File: config.mk
export PLATFORM = asap7
export DESIGN_NAME = vend_fsm_param
export DESIGN_NICKNAME = d
export VERILOG_FILES = /design/src/rtl/vend_fsm_param.sv
export SDC_FILE = /design/constraint.sdc
export NUM_CORES = 1
export LEC_CHECK = 0
export BUFFER_PORTS_ARGS = -buffer_cell BUFx2_ASAP7_75t_R
export CAP_MARGIN = 20
export CORE_MARGIN = 1.5
export CORE_UTILIZATION = 40
export CORNER = TC
export DETAILED_ROUTE_END_ITERATION = 10
export GPL_TIMING_DRIVEN = 0
export HOLD_SLACK_MARGIN = 10.0
export PLACE_DENSITY = 0.61
export SKIP_LAST_GASP = 1
export SYNTH_ARGS = -nofsm -noshare
export SYNTH_HDL_FRONTEND = slang
export SYNTH_SLANG_ARGS = --single-unit
File: constraint.sdc
# times in ps, capacitances in fF
create_clock -name clk -period 370 [get_ports clk]
set_input_delay 55.5 -clock clk [delete_from_list [all_inputs] [get_ports clk]]
set_output_delay 55.5 -clock clk [all_outputs]
set_load 0.5 [all_outputs]
File: src/rtl/vend_fsm_param.sv
// Parameterised vending-machine controller.
//
// Accepts coins into a credit register, dispenses one of N_PROD products on a
// one-hot selection, and presents change or a cancel refund until the
// customer acknowledges it. Every output is registered, so each response
// shows up the cycle after the input that caused it.
//
// Parameters:
//   N_PROD     number of products (1..8)
//   W          width of credit, coin, price and change values
//   PRICES     packed prices, product i at PRICES[i*W +: W], each >= 1
//   MAX_CREDIT highest credit accepted (<= 2^W-1)
//
// Ports:
//   clk          rising-edge clock
//   reset        asynchronous active-high reset
//   coin_valid   coin present this cycle
//   coin_value   value of the coin
//   sel          one-hot product select pulse
//   cancel       refund request pulse
//   change_ack   change taken
//   credit       current accumulated credit
//   dispense     one-cycle dispense pulse
//   disp_id      index of the product being dispensed
//   change_valid change is being presented
//   change       change amount (0 when change_valid is low)
//   coin_reject  one-cycle pulse, coin returned
//   insufficient one-cycle pulse, selection refused for lack of credit
//   busy         high while dispensing or presenting change
module vend_fsm_param #(
  parameter int unsigned         N_PROD     = 2,
  parameter int unsigned         W          = 4,
  parameter logic [N_PROD*W-1:0] PRICES     = {4'd3, 4'd2},
  parameter int unsigned         MAX_CREDIT = 15
) (
  input  logic              clk,
  input  logic              reset,
  input  logic              coin_valid,
  input  logic [W-1:0]      coin_value,
  input  logic [N_PROD-1:0] sel,
  input  logic              cancel,
  input  logic              change_ack,
  output logic [W-1:0]      credit,
  output logic              dispense,
  output logic [2:0]        disp_id,
  output logic              change_valid,
  output logic [W-1:0]      change,
  output logic              coin_reject,
  output logic              insufficient,
  output logic              busy
);

  localparam logic [W:0] LpMax = (W + 1)'(MAX_CREDIT);

  typedef enum logic [1:0] {
    StIdle,
    StCollect,
    StDispense,
    StChange
  } state_t;

  state_t         r_state;
  logic [W-1:0]   r_credit;
  logic [W-1:0]   r_chg;       // change owed after a dispense, shown in StChange
  logic [W-1:0]   r_change;
  logic [2:0]     r_disp_id;
  logic           r_dispense;
  logic           r_change_valid;
  logic           r_coin_reject;
  logic           r_insufficient;
  logic           r_busy;

  logic [W:0]     w_sum;        // one bit wider so a 2^W wrap cannot hide an overflow
  logic           w_sel_onehot;
  logic [2:0]     w_sel_idx;
  logic [W-1:0]   w_price;
  logic           w_coin_fits;
  logic           w_can_buy;

  always_comb begin
    w_sum        = {1'b0, r_credit} + {1'b0, coin_value};
    w_sel_onehot = $onehot(sel);
    w_sel_idx    = '0;
    w_price      = '0;
    for (int i = 0; i < int'(N_PROD); i++) begin
      if (sel[i]) begin
        w_sel_idx = 3'(i);
        w_price   = PRICES[i*W +: W];
      end
    end
    w_coin_fits = (coin_value != '0) && ({1'b0, coin_value} <= LpMax);
    w_can_buy   = w_sel_onehot && (r_credit >= w_price);
  end

  always_ff @(posedge clk or posedge reset) begin
    if (reset) begin
      r_state        <= StIdle;
      r_credit       <= '0;
      r_chg          <= '0;
      r_change       <= '0;
      r_disp_id      <= '0;
      r_dispense     <= 1'b0;
      r_change_valid <= 1'b0;
      r_coin_reject  <= 1'b0;
      r_insufficient <= 1'b0;
      r_busy         <= 1'b0;
    end else begin
      r_dispense     <= 1'b0;
      r_coin_reject  <= 1'b0;
      r_insufficient <= 1'b0;
      case (r_state)
        StIdle: begin
          if (coin_valid) begin
            if (w_coin_fits) begin
              r_credit <= coin_value;
              r_state  <= StCollect;
            end else if (coin_value != '0) begin
              r_coin_reject <= 1'b1;
            end
          end
        end
        StCollect: begin
          if (cancel) begin
            r_change       <= r_credit;
            r_change_valid <= 1'b1;
            r_credit       <= '0;
            r_busy         <= 1'b1;
            r_state        <= StChange;
            r_coin_reject  <= coin_valid;
          end else if (w_can_buy) begin
            r_chg         <= r_credit - w_price;
            r_credit      <= '0;
            r_disp_id     <= w_sel_idx;
            r_dispense    <= 1'b1;
            r_busy        <= 1'b1;
            r_state       <= StDispense;
            r_coin_reject <= coin_valid;
          end else begin
            // A refused or malformed selection does not consume the cycle's coin.
            r_insufficient <= w_sel_onehot;
            if (coin_valid) begin
              if (w_sum <= LpMax) begin
                r_credit <= w_sum[W-1:0];
              end else begin
                r_coin_reject <= 1'b1;
              end
            end
          end
        end
        StDispense: begin
          r_coin_reject <= coin_valid;
          if (r_chg != '0) begin
            r_change       <= r_chg;
            r_change_valid <= 1'b1;
            r_state        <= StChange;
          end else begin
            r_busy  <= 1'b0;
            r_state <= StIdle;
          end
        end
        StChange: begin
          r_coin_reject <= coin_valid;
          if (change_ack) begin
            r_change       <= '0;
            r_change_valid <= 1'b0;
            r_chg          <= '0;
            r_busy         <= 1'b0;
            r_state        <= StIdle;
          end
        end
        default: r_state <= StIdle;
      endcase
    end
  end

  assign credit       = r_credit;
  assign dispense     = r_dispense;
  assign disp_id      = r_disp_id;
  assign change_valid = r_change_valid;
  assign change       = r_change;
  assign coin_reject  = r_coin_reject;
  assign insufficient = r_insufficient;
  assign busy         = r_busy;

endmodule

==> results_dict.tcl <==
set metrics [dict create \
    cts_tree "done" \
    vias_per_cell 5.89 \
    p_sw_share_pct 41.9 \
    synth_xor_area_share_pct 4.72 \
    holdCritPathClass "in -> reg" \
    core_region_area_um2 50.0 \
    finalCritPeriodShare_pct 88.0 \
    worst_slew_pin_slew_ps 164 \
    reg2reg_depth 8 \
    crit_path_end_kind "flop" \
    r2r_start "credit[0]" \
    async_flop_share_pct 100 \
    io_buffers 23 \
    p_leak_nw 15.8 \
    routed_wl_um 402 \
    dieWidth_um 10.2 \
    pwr-share-clk_pct 8.7 \
    areaGrowthSynthToFinish_pct 21.6 \
    holdPathEnd "change_valid" \
    setup_viol 0 \
    path_clk_slew_ps 35 \
    yosysSeqAreaShare_pct 36.6 \
    worstSetupStartpointType "flop" \
    placed_area_um2 24.8 \
    fmax_mhz 3070 \
    ant_nets 0 \
    drt_pass1_iterations 2 \
    layout-drive-gt1-share_pct 36.0 \
    grt_pass1_wl_um 659 \
    dieArea_um2 104 \
    fin_area_um2 25.2 \
    power.switching_uw 176 \
    max-vdd-ir-drop_uv 3290 \
    min_period_ps 326 \
    rrSetupSlack_ps 44 \
    cts_root_buffer "BUFx2" \
    cts_buffer_depth 2 \
    synth_simple_gate_area_share_pct 18.2 \
    synth_top_flop_cell "DFFASRHQNx1" \
    vias 1485 \
    wl_per_cell_um 1.60 \
    cts_resized 0 \
    p_per_area_mw_per_mm2 16800 \
    drc 0 \
    p_int_uw 245 \
    crit_arrival_ps 359 \
    cp.required_ps 404 \
    rsz0062_at_grt "no" \
    place_hpwl_um 331 \
    grt_overflow 0 \
    initial_utilization_pct 41.3 \
    synth-seq-cells 20 \
    pwr-share-comb_pct 62.0 \
    synth_area_um2 20.7 \
    maxSlewHeadroom_pct 48.8 \
    synth_comb_area_leader "compound AO/OA/AOI/OAI gates" \
    mostFrequentLayoutCell "BUFx2" \
    grt_usage_pct 5.04 \
    maxCapViolations 0 \
    gp_congestion 0.494 \
    syn_area_per_cell_um2 0.135 \
    fin_worst_skew_ps 4.19 \
    setup_tns_ps 0 \
    yosys_warnings 1 \
    holdBufCountCts 0 \
    fin_util_pct 50.3 \
    cts_setup_buffers 0 \
    grt_max_degree 21 \
    drt_iter0_drc 24 \
    pin_count 27 \
    hp-start "change_ack" \
    slew_violations 0 \
    cts_made_buffers 3 \
    ctsHtreeMaxLevel 1 \
    layout_common_cells "29 x BUFx2, 21 x INVx1, 20 x DFFASRHQNx1, 20 x TIEHIx1, 15 x AO21x1" \
    regToRegEndpoint "credit[3]" \
    crit_type "reg -> reg" \
    clkLatencyLatePin_ps 46 \
    power_frac_seq_pct 29.3 \
    grt_pass1_vias 1423 \
    netlist_instances 153 \
    synth_compound_area_share_pct 28.0 \
    cts_sinks 20 \
    num_rows 26 \
    crit_fanout 6 \
    synth-adder-area-share_pct 3.24 \
    n_antenna_cell 0 \
    hold_viol 0 \
    die_y_um 10.2 \
    nNetsFinal 214 \
    status "complete, no violations" \
    holdPathStages 2 \
    ys_types 37 \
]
==> cell families (layout without fill, tap and decap cells) <==
logic type / Yosys count / count (layout)
AO/OA/AOI/OAI: 48 / 48
AND/OR/NAND/NOR: 41 / 41
buffers and inverters: 32 / 59
flip-flops: 20 / 20
XOR/XNOR: 6 / 6
adder cells (fa/ha/maj): 4 / 4
other: 2 / 22
==> per-layer routing <==
metal  GRT usage [%]  wire length (um)
M2              10.3               150
M3              10.0               202
M4              2.28                34
M5              1.95                16
M6                 0                 0
M7                 0                 0
==> registers in the layout, summed over array words and instances (netlist names), 2 cells and up <==
signal and cells:
change 4, credit 4, r_state 2, r_chg 4
==> worst max-delay path: stages (launching register included) <==
cell and delay, ps:
DFFASRHQNx1 87, INVx2 24, AND2x2 29, FAx1 33, INVx1 18, MAJx2 37, AOI21x1 21, AND5x1 44
OR4x1 17
==> Yosys cell counts (all sizes together) (5+ instances only) <==
master / instances / area [um2]
AND2: 5 / 0.437
AO21: 16 / 1.41
BUF: 6 / 0.598
DFFASRHQN: 20 / 7.58
INV: 26 / 1.21
NAND2: 10 / 0.933
NOR2: 9 / 0.787
OA21: 8 / 0.816
OA22: 5 / 0.729
OAI21: 6 / 0.700
OR3: 6 / 0.525
==> area by class of cell <==
| cell class | count | area [um2] |
|---|---|---|
| clock buffers | 4 | 0.394 |
| multi-input cells | 99 | 11.2 |
| tie cells | 22 | 0.962 |
| plain buffers | 6 | 0.598 |
| well taps | 52 | 1.52 |
| fillers | 287 | 24.9 |
| repair buffers | 23 | 1.68 |
| flip-flops and latches | 20 | 7.58 |
| inverters | 26 | 1.21 |
==> power groups by stage <==
| stage | registers, mW | clock network, mW | logic (mW) |
|---|---|---|---|
| finish | 0.123 | 0.0368 | 0.261 |
| detailed placement | 0.126 | 0 | 0.263 |
| global route | 0.126 | 0.0395 | 0.274 |
| global placement | 0.126 | 0 | 0.259 |
| floorplan | 0.122 | 0 | 0.219 |
| CTS | 0.124 | 0.0375 | 0.263 |
==> stage by stage <==
step / hold WS [ps] / instances / worst slack (ps) / total power, mW
after floorplan: 52.1 / 173 / 71.9 / 0.340
after global placement: 60.0 / 248 / 54.5 / 0.384
after detailed placement: 60.1 / 248 / 48.5 / 0.388
after CTS: 14.6 / 252 / 44.0 / 0.425
after global routing: 12.8 / 252 / 30.7 / 0.440
final: 16.3 / 252 / 44.5 / 0.421
==> worst max-delay path by stage <==
stage | startpoint | endpoint | slack (ps) | depth (start not counted)
4_1_cts | credit[0] | credit[3] | 44 | 8
3_5_place_dp | credit[0] | credit[3] | 48 | 8
6_report | credit[0] | credit[3] | 44 | 8
2_1_floorplan | credit[0] | credit[3] | 72 | 8
3_3_place_gp | credit[0] | credit[3] | 55 | 8
5_1_grt | credit[0] | credit[3] | 31 | 8
Note: power is estimated with default switching activity, not from simulation.
